**src/rtl/cpu_bus_pkg.sv**
```systemverilog
// Shared CPU-board bus definitions: bus word width, word type and byte-swap helper.
// Used by the CD store driver and the CD load holding buffer.
package cpu_bus_pkg;

    localparam int BUS_DW = 16;

    typedef logic [BUS_DW-1:0] busWord_t;

    function automatic busWord_t byteSwap(input busWord_t word);
        return {word[7:0], word[15:8]};
    endfunction

endpackage

```
**src/rtl/cpu_ldcd_36_if.sv**
```systemverilog
// CD-load / IDB bus bundle. The master drives strobes and CD data; the slave
// (cpu_ldcd_36) returns the IDB word and buffer status.
interface cpu_ldcd_36_if
    import cpu_bus_pkg::*;
#(
    parameter int DW    = BUS_DW,
    parameter int DEPTH = 2
);

    logic [DW-1:0]            CD_15_0;
    logic                     LCD_n;
    logic                     BSWAP;
    logic                     EIDB_n;
    logic                     IDB_POP;
    logic                     CLR_OVR;
    logic [DW-1:0]            IDB_15_0;
    logic                     IDB_OE;
    logic                     EMPTY;
    logic                     FULL;
    logic                     OVR;
    logic [$clog2(DEPTH):0]   CNT;

    modport master (
        output CD_15_0, LCD_n, BSWAP, EIDB_n, IDB_POP, CLR_OVR,
        input  IDB_15_0, IDB_OE, EMPTY, FULL, OVR, CNT
    );

    modport slave (
        input  CD_15_0, LCD_n, BSWAP, EIDB_n, IDB_POP, CLR_OVR,
        output IDB_15_0, IDB_OE, EMPTY, FULL, OVR, CNT
    );

endinterface

```
**src/rtl/cpu_ldcd_fifo.sv**
```systemverilog
// Holding-buffer core: circular storage with read/write pointers and occupancy count.
// A push is accepted when a slot is free or a pop frees one in the same cycle.
module cpu_ldcd_fifo
    import cpu_bus_pkg::*;
#(
    parameter int DEPTH = 2,
    parameter int DW    = BUS_DW
) (
    input  logic                    clk,
    input  logic                    rst,
    input  logic                    pushEn,
    input  logic [DW-1:0]           pushData,
    input  logic                    popEn,
    output logic [DW-1:0]           headData,
    output logic [$clog2(DEPTH):0]  cnt,
    output logic                    empty,
    output logic                    full
);

    localparam int AW = $clog2(DEPTH);
    localparam int CW = AW + 1;

    logic [DW-1:0] mem_r [DEPTH];
    logic [AW-1:0] wrPtr_r;
    logic [AW-1:0] rdPtr_r;
    logic [CW-1:0] cnt_r;
    logic          empty_s;
    logic          full_s;
    logic          popOk_s;
    logic          pushOk_s;

    // Status decode and push/pop acceptance.
    always_comb begin
        empty_s  = (cnt_r == {CW{1'b0}});
        full_s   = (cnt_r == CW'(DEPTH));
        popOk_s  = popEn & ~empty_s;
        pushOk_s = pushEn & (~full_s | popOk_s);
    end

    // Storage write; contents are not reset.
    always_ff @(posedge clk) begin
        if (pushOk_s) begin
            mem_r[wrPtr_r] <= pushData;
        end
    end

    // Pointer and occupancy tracking; pointers wrap naturally since DEPTH is a power of two.
    always_ff @(posedge clk or posedge rst) begin
        if (rst) begin
            wrPtr_r <= {AW{1'b0}};
            rdPtr_r <= {AW{1'b0}};
            cnt_r   <= {CW{1'b0}};
        end else begin
            if (pushOk_s) begin
                wrPtr_r <= wrPtr_r + AW'(1);
            end
            if (popOk_s) begin
                rdPtr_r <= rdPtr_r + AW'(1);
            end
            case ({pushOk_s, popOk_s})
                2'b10:   cnt_r <= cnt_r + CW'(1);
                2'b01:   cnt_r <= cnt_r - CW'(1);
                default: cnt_r <= cnt_r;
            endcase
        end
    end

    assign headData = mem_r[rdPtr_r];
    assign cnt      = cnt_r;
    assign empty    = empty_s;
    assign full     = full_s;

endmodule

```
**src/rtl/cpu_ldcd_36.sv**
```systemverilog
// CD load holding buffer: captures CD bus words on each LCD_n falling edge (optionally
// byte-swapped) and presents the oldest word on the IDB under EIDB_n.
module cpu_ldcd_36
    import cpu_bus_pkg::*;
#(
    parameter int DEPTH = 2,
    parameter int DW    = BUS_DW
) (
    input  logic               sysclk,
    input  logic               sys_rst,
    cpu_ldcd_36_if.slave       bus
);

    logic                    lcdQ_r;
    logic                    ovr_r;
    logic                    pushReq_s;
    logic                    overflow_s;
    logic [DW-1:0]           pushData_s;
    logic [DW-1:0]           headData_s;
    logic [$clog2(DEPTH):0]  cnt_s;
    logic                    empty_s;
    logic                    full_s;
    logic                    idbOe_s;
    logic [DW-1:0]           idbData_s;

    // Strobe edge detect, write data selection and overflow detection.
    always_comb begin
        pushReq_s = ~bus.LCD_n & lcdQ_r;
        if (bus.BSWAP) begin
            pushData_s = byteSwap(bus.CD_15_0);
        end else begin
            pushData_s = bus.CD_15_0;
        end
        // A full buffer always has a head, so a coincident pop always frees a slot.
        overflow_s = pushReq_s & full_s & ~bus.IDB_POP;
    end

    // LCD_n history and sticky overflow flag; a new overflow wins over a clear.
    always_ff @(posedge sysclk or posedge sys_rst) begin
        if (sys_rst) begin
            lcdQ_r <= 1'b1;
            ovr_r  <= 1'b0;
        end else begin
            lcdQ_r <= bus.LCD_n;
            if (overflow_s) begin
                ovr_r <= 1'b1;
            end else if (bus.CLR_OVR) begin
                ovr_r <= 1'b0;
            end else begin
                ovr_r <= ovr_r;
            end
        end
    end

    cpu_ldcd_fifo #(
        .DEPTH (DEPTH),
        .DW    (DW)
    ) u_fifo (
        .clk      (sysclk),
        .rst      (sys_rst),
        .pushEn   (pushReq_s),
        .pushData (pushData_s),
        .popEn    (bus.IDB_POP),
        .headData (headData_s),
        .cnt      (cnt_s),
        .empty    (empty_s),
        .full     (full_s)
    );

    // IDB drive gating: the bus is released to zero unless enabled with data present.
    always_comb begin
        idbOe_s = ~bus.EIDB_n & ~empty_s;
        if (idbOe_s) begin
            idbData_s = headData_s;
        end else begin
            idbData_s = {DW{1'b0}};
        end
    end

    assign bus.IDB_15_0 = idbData_s;
    assign bus.IDB_OE   = idbOe_s;
    assign bus.EMPTY    = empty_s;
    assign bus.FULL     = full_s;
    assign bus.OVR      = ovr_r;
    assign bus.CNT      = cnt_s;

endmodule
```
**src/flat_wrapper.sv**
```systemverilog
// flat-port wrapper written by rule: the top's interface ports become plain ports
module cpu_ldcd_36_flat import cpu_bus_pkg::*;
#(
    parameter int DEPTH = 2,
    parameter int DW    = BUS_DW
)
  (sysclk, sys_rst, bus_CD_15_0, bus_LCD_n, bus_BSWAP, bus_EIDB_n, bus_IDB_POP, bus_CLR_OVR, bus_IDB_15_0, bus_IDB_OE, bus_EMPTY, bus_FULL, bus_OVR, bus_CNT);
  cpu_ldcd_36_if #(.DW(DW), .DEPTH(DEPTH)) bus_i ();
  input  logic sysclk;
  input  logic sys_rst;
  input wire logic [$bits(bus_i.CD_15_0)-1:0] bus_CD_15_0;
  input wire logic [$bits(bus_i.LCD_n)-1:0] bus_LCD_n;
  input wire logic [$bits(bus_i.BSWAP)-1:0] bus_BSWAP;
  input wire logic [$bits(bus_i.EIDB_n)-1:0] bus_EIDB_n;
  input wire logic [$bits(bus_i.IDB_POP)-1:0] bus_IDB_POP;
  input wire logic [$bits(bus_i.CLR_OVR)-1:0] bus_CLR_OVR;
  output wire logic [$bits(bus_i.IDB_15_0)-1:0] bus_IDB_15_0;
  output wire logic [$bits(bus_i.IDB_OE)-1:0] bus_IDB_OE;
  output wire logic [$bits(bus_i.EMPTY)-1:0] bus_EMPTY;
  output wire logic [$bits(bus_i.FULL)-1:0] bus_FULL;
  output wire logic [$bits(bus_i.OVR)-1:0] bus_OVR;
  output wire logic [$bits(bus_i.CNT)-1:0] bus_CNT;
  assign bus_i.CD_15_0 = bus_CD_15_0;
  assign bus_i.LCD_n = bus_LCD_n;
  assign bus_i.BSWAP = bus_BSWAP;
  assign bus_i.EIDB_n = bus_EIDB_n;
  assign bus_i.IDB_POP = bus_IDB_POP;
  assign bus_i.CLR_OVR = bus_CLR_OVR;
  assign bus_IDB_15_0 = bus_i.IDB_15_0;
  assign bus_IDB_OE = bus_i.IDB_OE;
  assign bus_EMPTY = bus_i.EMPTY;
  assign bus_FULL = bus_i.FULL;
  assign bus_OVR = bus_i.OVR;
  assign bus_CNT = bus_i.CNT;
  cpu_ldcd_36 #(.DEPTH(DEPTH), .DW(DW)) u_core (.sysclk(sysclk), .sys_rst(sys_rst), .bus(bus_i));
endmodule
```
**config.mk**
```make
export PLATFORM = ihp-sg13g2
export DESIGN_NAME = cpu_ldcd_36_flat
export DESIGN_NICKNAME = d
export VERILOG_FILES = /design/src/rtl/cpu_bus_pkg.sv /design/src/rtl/cpu_ldcd_36_if.sv /design/src/rtl/cpu_ldcd_fifo.sv /design/src/rtl/cpu_ldcd_36.sv /design/src/flat_wrapper.sv
export SDC_FILE = /design/constraint.sdc
export NUM_CORES = 1
export LEC_CHECK = 0
export BUFFER_PORTS_ARGS = -buffer_cell sg13g2_buf_2
export CORE_UTILIZATION = 40
export CTS_CLUSTER_SIZE = 5
export DETAILED_ROUTE_END_ITERATION = 8
export GPL_TIMING_DRIVEN = 0
export MAX_ROUTING_LAYER = Metal4
export PLACE_DENSITY = 0.65
export SLEW_MARGIN = 15
export SYNTH_ARGS = -nofsm -noshare
export SYNTH_HDL_FRONTEND = slang
export SYNTH_SLANG_ARGS = --single-unit
```
**constraint.sdc**
```tcl
create_clock -name sysclk -period 1.9 [get_ports sysclk]
set_input_delay 0.38 -clock sysclk [delete_from_list [all_inputs] [get_ports sysclk]]
set_output_delay 0.38 -clock sysclk [all_outputs]
set_load 0.005 [all_outputs]
```
* After elaboration in Yosys (flattened, before gate mapping) *
Memories as Yosys holds them, arrays and structs flattened.
Cells that the tools add are included.
W data, S select, Z words.

operators by class
  equality and inequality tests = 3
  mux-type cells = 7
  reduce and logical (&&, ||, !) cells = 3
  bitwise gates (word level) = 12
  $add $sub $neg = 4

operators by type and width
  operator               count
  $mux W16               2
  $and A1 B1 Y1          6
  $not A1 Y1             5
  $eq A2 B2 Y1 const B   2
  $mux W1                4
  $pmux W2 S2            1
  $reduce_bool A2 Y1     2
  $add A1 B1 Y1 const B  2
  $add A2 B1 Y2 const B  1
  $eq A2 B1 Y1 const B   1
  $logic_not A2 Y1       1
  $sub A2 B1 Y2 const B  1
  $or A1 B1 Y1           1

storage, ports and cells
  bits in writable memories = 32
  memories = 1
  input bits = 23
  output and inout bits = 22
  bits in registers = 6

memory list
  name                 depth  bits a word  read ports  clocked after memory_dff  wr ports  RTL line             text
  u_core.u_fifo.mem_r  2      16           1           0                         1         cpu_ldcd_fifo.sv:23  logic [DW-1:0] mem_r [DEPTH];

* Longest topological paths before layout *
Gate-level depths: netlist (run 1).

  depth in word-level cells = 7
  mapped depth = 7
  gate-level depth less buffers = 5

* Hierarchy *
Synthesis (run 1) repeated with hierarchy kept, for this count alone.

unflattened totals
  cells, all modules = 158
  area total of the unflattened synthesis = 3,705.0 µm²

modules (own cells, without submodules)
  module         cells each  area each (µm²)  instances
  cpu_ldcd_fifo  114         3,040.9          1
  cpu_ldcd_36    44          664.1            1

* Least setup slack after synthesis (run 1) *
OpenSTA, ideal clock, no wires.

  kind = input to output
  start = input port bus_EIDB_n
  end = output port bus_IDB_15_0[0]
  buffers on the path = 2
  setup slack = 760 ps
  required time = 1,520 ps
  arrival time = 760 ps
  cell stages on the path = 4
  cell sequence = or2_1 buf_2 buf_2 nor2_1

between the ends
  word-level cells in the longest chain between the ends = 3

RTL lines
  item           RTL line            text
  from (decl)    flat_wrapper.sv:14  input wire logic [$bits(bus_i.EIDB_n)-1:0] bus_EIDB_n;
  $not A1 Y1     cpu_ldcd_36.sv:72   idbOe_s = ~bus.EIDB_n & ~empty_s;
  $and A1 B1 Y1  cpu_ldcd_36.sv:72
  $mux W16       cpu_ldcd_36.sv:73   if (idbOe_s) begin
  to (decl)      flat_wrapper.sv:17  output wire logic [$bits(bus_i.IDB_15_0)-1:0] bus_IDB_15_0;

No other way between the ends.

* Worst setup path in the final report (run 1) *
  start = register u_core.u_fifo.cnt_r[1] (netlist: u_core.u_fifo.cnt[1])
  end = output port bus_IDB_15_0[4]

between the ends
  word-level cells in the longest chain between the ends = 4

RTL lines
  item                    RTL line             text
  from (decl)             cpu_ldcd_fifo.sv:26  logic [CW-1:0] cnt_r;
  from (signal assigned)  cpu_ldcd_fifo.sv:52  cnt_r <= {CW{1'b0}};
  from (signal assigned)  cpu_ldcd_fifo.sv:61  2'b10: cnt_r <= cnt_r + CW'(1);
  from (signal assigned)  cpu_ldcd_fifo.sv:62  2'b01: cnt_r <= cnt_r - CW'(1);
  $logic_not A2 Y1        cpu_ldcd_fifo.sv:34  empty_s = (cnt_r == {CW{1'b0}});
  $not A1 Y1              cpu_ldcd_36.sv:72
  $and A1 B1 Y1           cpu_ldcd_36.sv:72
  $mux W16                cpu_ldcd_36.sv:73

No other way between the ends.

==> results of run 1 <==
-- per-layer routing --
metal | part of all wire (%) | routed length [µm] | up-vias | global-route usage (%)
Metal1 | - | - | 778 | -
Metal2 | 55 | 3430 | 520 | 13.6
Metal3 | 43 | 2690 | 15 | 8.46
Metal4 | 2.6 | 164 | 0 | 0.486
Metal5 | 0 | 0 | - | -
-- metrics by stage --
step	worst slack, ps	hold WS (ps)
floorplan	760	269
detailed placement	354	285
finish	237	276
global placement	478	280
global route	72.7	250
CTS	97.4	263
-- cells in the final DEF (no fill, tap or decap) --
cell,count
dfrbpq_1,38
nor2b_1,17
buf_8,2
nor2_2,2
buf_2,47
nor3_1,1
buf_4,10
o21ai_1,4
nand3_1,1
tiehi,32
or2_1,2
nand2b_2,1
inv_1,7
inv_2,1
mux2_1,42
buf_1,11
nor2_1,18
xor2_1,1
xnor2_1,1
buf_16,1
a21oi_1,19
nand2b_1,1
nand4_1,1
mux2_2,6
nand2_1,1
-- layout make-up --
type,instances,area (µm²)
flip-flops and latches,38,1860
plain buffers,12,172
inverters,6,34.5
clock buffers,9,131
tie cells,32,232
multi-input cells,118,1500
repair buffers,50,441
fillers,493,4150
clock inverters,2,10.9
-- power groups by stage --
stage / Clock (mW) / Combinational (mW) / Sequential (mW)
global route: 0.397 / 0.802 / 1.72
floorplan: 0 / 0.547 / 1.66
global placement: 0 / 0.703 / 1.70
CTS: 0.363 / 0.732 / 1.69
detailed placement: 0 / 0.729 / 1.70
finish: 0.357 / 0.718 / 1.68
-- worst max-delay path: cells and delay by family, from the launching register on --
kind	cells	cell delay, ps
buf+inv	4	530
flops	1	230
simple gates	3	300
-- kinds of logic (layout without fill, tap and decap cells) --
logic type | Yosys count | in the layout | synth area share (%)
other | 1 | 32 | 0.203
xor gates and xnor gates | 2 | 2 | 0.812
and+or+nand+nor | 45 | 45 | 10.7
buffers and inverters | 18 | 79 | 5.78
muxes | 48 | 48 | 24.7
DFF | 38 | 38 | 52.1
AOI/OAI and AO/OA | 23 | 23 | 5.83
-- timing repair --
item | in CTS | in global routing
setup buffers | 0 | 0
resized for setup | 0 | 1
setup endpoints to repair | 0 | 7
-- sequential cells by signal, indices dropped and copies added, names as in the netlist --
register               cells
u_core.u_fifo.cnt          2
u_core.bus.OVR             1
u_core.u_fifo.rdPtr_r      1
u_core.u_fifo.mem_r       32
u_core.lcdQ_r              1
u_core.u_fifo.wrPtr_r      1
-- worst max path at each step --
stage / end / cells after the start / from / slack, ps
after floorplan: bus_IDB_15_0[0] / 4 / bus_EIDB_n / 760
after global placement: bus_IDB_15_0[0] / 6 / bus_EIDB_n / 480
after detailed placement: bus_IDB_15_0[4] / 7 / u_core.u_fifo.cnt[1] / 350
after CTS: bus_IDB_15_0[4] / 7 / u_core.u_fifo.cnt[1] / 100
after global routing: bus_IDB_15_0[7] / 7 / u_core.u_fifo.cnt[1] / 70
final: bus_IDB_15_0[4] / 7 / u_core.u_fifo.cnt[1] / 240
==> results.toml, run 1 <==
[status]
status = "finished, final reports clean"

[cts]
cts.sinks = 38
clk_pin_slew_ps = 40
insertion_delay_ps = 220
cts_tree = "done"
cts-root-buf = "buf_4"
htreeDepth = 3
cts_hold_buf = 0
cts_buffer_depth = 2
numCtsBuffers = 9

[run]
maxCapViolCount = 0

[sta]
finalClockSkew_ps = 4.85
slew_viol_final = 0
min_period_over_period_pct = 87.5
tns_ps = 0
slew_headroom_pct = 89.3
hold_viol_final = 0
setup_violations = 0
rsz0062_at_grt = "no"
drv_fanout = 0
timing.fmax_mhz = 601
timing.final.crit_period_ps = 1660
worst_pin_slew_ps = 269

[logic_synthesis]
ys_ff_latch = 38
synth_flop_cell = "dfrbpq_1"
synth_top_area_cell = "dfrbpq_1"
synth-seq-area-share_pct = 52.1
postSynthCellCount = 175
yosysWarnings = 1
synth_cell_types = 25
synth.cell_area_um2 = 3580
synth.area.top_cells = "dfrbpq_1 (52%), mux2_1 (21%), a21oi_1 (4.8%)"
synth_top_area_share_pct = 52.1
syn_avg_cell_area_um2 = 20.4
synth_common_cells = "mux2_1 (42), dfrbpq_1 (38), a21oi_1 (19), nor2_1 (19), nor2b_1 (17)"
post-synth-top-count-cell = "mux2_1"

[floorplanning]
well_tap_count = 0
dieArea_um2 = 16800
initial_core_util_pct = 41.9
die_y_um = 130
die_x_um = 130
ios = 45
core.rowCount = 24
core_um2 = 8530

[routing]
drt_pre_antenna_iters = 4
ant_nets = 0
wl_per_cell_um = 23.6
drt_wl_total_um = 6290
drc = 0
drt-vias-per-instance = 4.92
dr_total_vias = 1313
drt_iter0_drc = 88

[worst_setup_path]
r2r_end = "u_core.u_fifo.mem_r[0][12]"
critical_path.endpoint_type = "output port"
crit_chain = "nor2_2, or2_1, buf_2, buf_2, buf_1, nor2_1, buf_2"
critical_path_class = "register to output port"
cpMostUsedCell = "buf_2"
ff2ff_path_depth = 7
crit_fanout = 8
slowest_stage = "dfrbpq_1"
crit_path_start_kind = "register"
slowest_delay_ps = 230
required_ps = 1520
arrival_ps = 1280
r2r_slack_ps = 520
timing.rr.start = "u_core.u_fifo.cnt[0]"

[power_and_ir_drop]
power-per-cell-area_nw_per_um2 = 628
p_sw_mw = 0.567
fin_total_pwr_mw = 2.76
ir_worst_vdd_mv = 3.97
power.internal_mw = 2.19
power_frac_clock_pct = 12.9
swShare_pct = 20.6
p_seq_share_pct = 61.0
p_comb_share_pct = 26.1
p_leak_nw = 283

[cells_and_area]
post-route-cell-area_um2 = 4390
drive_above_1_share_pct = 26.2
fin_util_pct = 51.4
finalNetCount = 290
num_antenna_cells = 0
finalNonFillerCells = 267
area.growth.synth_to_final_pct = 22.7

[placement]
gp_congestion = 0.591
io_buffers = 43
post-place-cells = 256
hpwl_um = 4930
dpl_cell_area_um2 = 4240

[worst_hold_path]
whs_endpoint = "u_core.lcdQ_r"
hold_start = "bus_LCD_n"
hold_depth = 2
hold_path_class = "input port to register"

[global_route]
antenna_found_initial = 0
grt_usage_pct = 7.61
grt_overflow_total = 0
first_global_vias = 1445
grt_pass1_wl_um = 9380
grt_max_degree = 9
Note: power is estimated with default switching activity, not from simulation.
==> run 2, diff against run 1 <==
--- a/config.mk
+++ b/config.mk
@@ -5,13 +5,14 @@
 export SDC_FILE = /design/constraint.sdc
 export NUM_CORES = 1
 export LEC_CHECK = 0
+export ABC_AREA = 1
 export BUFFER_PORTS_ARGS = -buffer_cell sg13g2_buf_2
 export CORE_UTILIZATION = 40
 export CTS_CLUSTER_SIZE = 5
 export DETAILED_ROUTE_END_ITERATION = 8
 export GPL_TIMING_DRIVEN = 0
 export MAX_ROUTING_LAYER = Metal4
-export PLACE_DENSITY = 0.65
+export PLACE_DENSITY = 0.64
 export SLEW_MARGIN = 15
 export SYNTH_ARGS = -nofsm -noshare
 export SYNTH_HDL_FRONTEND = slang
==> results.toml, run 2 <==
[sta]
tns_ps = 0
worst_pin_slew_ps = 216
hold_viol_final = 0
timing.final.crit_period_ps = 1650
min_period_over_period_pct = 87.0
drv_fanout = 0
finalClockSkew_ps = 7.11
slew_viol_final = 0
slew_headroom_pct = 91.4
rsz0062_at_grt = "no"
layout_setup_ws_ps = 248
timing.fmax_mhz = 605
setup_violations = 0

[floorplanning]
ios = 45
dieArea_um2 = 17900
core_um2 = 9300
core.rowCount = 25
well_tap_count = 0
initial_core_util_pct = 41.9
die_y_um = 134
die_x_um = 134

[global_route]
grt_max_degree = 9
grt_overflow_total = 0
antenna_found_initial = 0
first_global_vias = 2072
grt_usage_pct = 9.52
grt_pass1_wl_um = 13300

[logic_synthesis]
synth.cell_area_um2 = 3890
muxShareOfSynthArea_pct = 0
postSynthCellCount = 272
synth-seq-area-share_pct = 47.8
ys_ff_latch = 38
synth.area.top_cells = "dfrbpq_1 (48%), nand2_1 (17%), nand3_1 (8.4%)"
synth_comb_area_leader = "simple AND/OR/NAND/NOR gates"
synth-xor-area-share_pct = 1.12
yosysWarnings = 1
synth_cell_types = 19
synth_common_cells = "nand2_1 (90), dfrbpq_1 (38), nand3_1 (36)"
synth_compound_area_share_pct = 8.39
synth_flop_cell = "dfrbpq_1"
synth_top_area_cell = "dfrbpq_1"
synth-simple-area-share_pct = 32.4
post-synth-top-count-cell = "nand2_1"
synth_top_area_share_pct = 47.8
syn_avg_cell_area_um2 = 14.3

[cells_and_area]
area.growth.synth_to_final_pct = 22.5
final_cell_mix = "nand2_1 (90), buf_2 (48), dfrbpq_1 (38)"
largest_reg_flops = 32
drive_above_1_share_pct = 19.8
layout_commonest_cell = "nand2_1"
top_register = "u_core.u_fifo.mem_r"
num_antenna_cells = 0
seq_area_um2 = 1860
n_fill_cell = 587
finalNetCount = 396
multi_input_area_um2 = 1630

[worst_hold_path]
hold_path_class = "input port to register"

[cts]
cts_buffer_depth = 2
numCtsBuffers = 9
cts-root-buf = "buf_4"
cts_tree = "done"
clk_pin_slew_ps = 40
htreeDepth = 3
cts.sinks = 38
insertion_delay_ps = 230

[worst_setup_path]
crit_fanout = 8
crit_path_start_kind = "register"
required_ps = 1520
critical_path.endpoint_type = "output port"
critical_path_class = "register to output port"
arrival_ps = 1270

[placement]
gp_congestion = 0.608
hpwl_um = 6680
place_ws_ps = 268
io_buffers = 43

[power_and_ir_drop]
p_leak_nw = 298
power-per-cell-area_nw_per_um2 = 593
ir_worst_vdd_mv = 12.1

[routing]
drt_pre_antenna_iters = 4
drt-vias-per-instance = 5.36
drt_iter0_drc = 125
ant_nets = 0
wl_per_cell_um = 22.8
drt_wl_total_um = 8500
dr_total_vias = 2001
drc = 0

[status]
status = "finished, final reports clean"

[run]
maxCapViolCount = 0
-- run 2: cell types whose count changed in the layout (fill, tap and decap cells not counted), sizes merged --
| cell | previous run | this run |
|---|---|---|
| nand2b | 2 | 17 |
| nand4 | 1 | 0 |
| or2 | 2 | 0 |
| nand2 | 1 | 90 |
| nor2b | 17 | 0 |
| buf | 71 | 86 |
| inv | 8 | 19 |
| o21ai | 4 | 11 |
| nand3 | 1 | 36 |
| mux2 | 48 | 0 |
| a21oi | 19 | 25 |
| nor2 | 20 | 15 |
| xnor2 | 1 | 2 |
-- run 2: path summary, 6_finish.rpt --
check	cells after the start	to	slack, ps	start
worst max-delay path	7	bus_IDB_15_0[10]	250	u_core.u_fifo.cnt[0]
min in group asynchronous	2	u_core.u_fifo.cnt[1]	490	sys_rst
max in group asynchronous	2	u_core.u_fifo.rdPtr_r	1380	sys_rst
worst min-delay path	2	u_core.lcdQ_r	280	bus_LCD_n
worst max register to register	10	u_core.u_fifo.mem_r[0][9]	520	u_core.u_fifo.wrPtr_r
worst min register to register	2	u_core.u_fifo.mem_r[0][6]	290	u_core.u_fifo.mem_r[0][6]
-- run 2: worst max-delay path, stage by stage, from the launching register on --
cell	delay, ps
dfrbpq_1	230
nor2_1	80
nor2_1	90
inv_1	160
buf_2	140
buf_2	140
a21oi_1	100
buf_2	100
-- run 2: what timing repair did --
action	4_1_cts	5_1_grt
endpoints found under the setup margin	0	8
hold buffers	0	0
setup buffers	0	0
resized for setup	0	1
-- run 2: layer usage --
layer   track usage (%)  up-vias  wire [µm]
Metal1                -     1063          -
Metal3             10.8       28       3800
Metal2             17.0      910       4490
Metal4            0.368        0        210
Metal5                -        -          0
-- run 2: stage by stage --
stage               hold slack [ps]  utilization, %  power [mW]  cells  area (µm²)
finish                          283            51.3        2.83    373        4770
global route                    262            51.3        3.00    373        4770
CTS                             276            51.3        2.85    373        4770
detailed placement              283            49.7        2.48    362        4620
global placement                281            48.5        2.42    346        4510
floorplan                       270               -        2.19    303        4120
-- run 2: cell type report --
| cell class | count | area share (%) |
|---|---|---|
| flip-flops and latches | 38 | 39.0 |
| inverters | 17 | 2.13 |
| repair buffers | 59 | 10.7 |
| tie cells | 32 | 4.87 |
| plain buffers | 18 | 6.09 |
| clock buffers | 9 | 2.74 |
| clock inverters | 2 | 0.228 |
| multi-input cells | 198 | 34.2 |
-- run 2: power breakdown --
part	switching (mW)	internal [mW]	total [mW]
combinational	0.425	0.375	0.799
sequential	0.116	1.55	1.67
clock	0.187	0.177	0.364
total	0.727	2.10	2.83
-- run 2: kinds of logic (layout without fill, tap and decap cells) --
kind of cell	after synthesis	after routing
AO/OA/AOI/OAI	36	36
XOR/XNOR	3	3
buffers and inverters	35	105
flip-flops	38	38
other	1	32
AND/OR/NAND/NOR	159	159
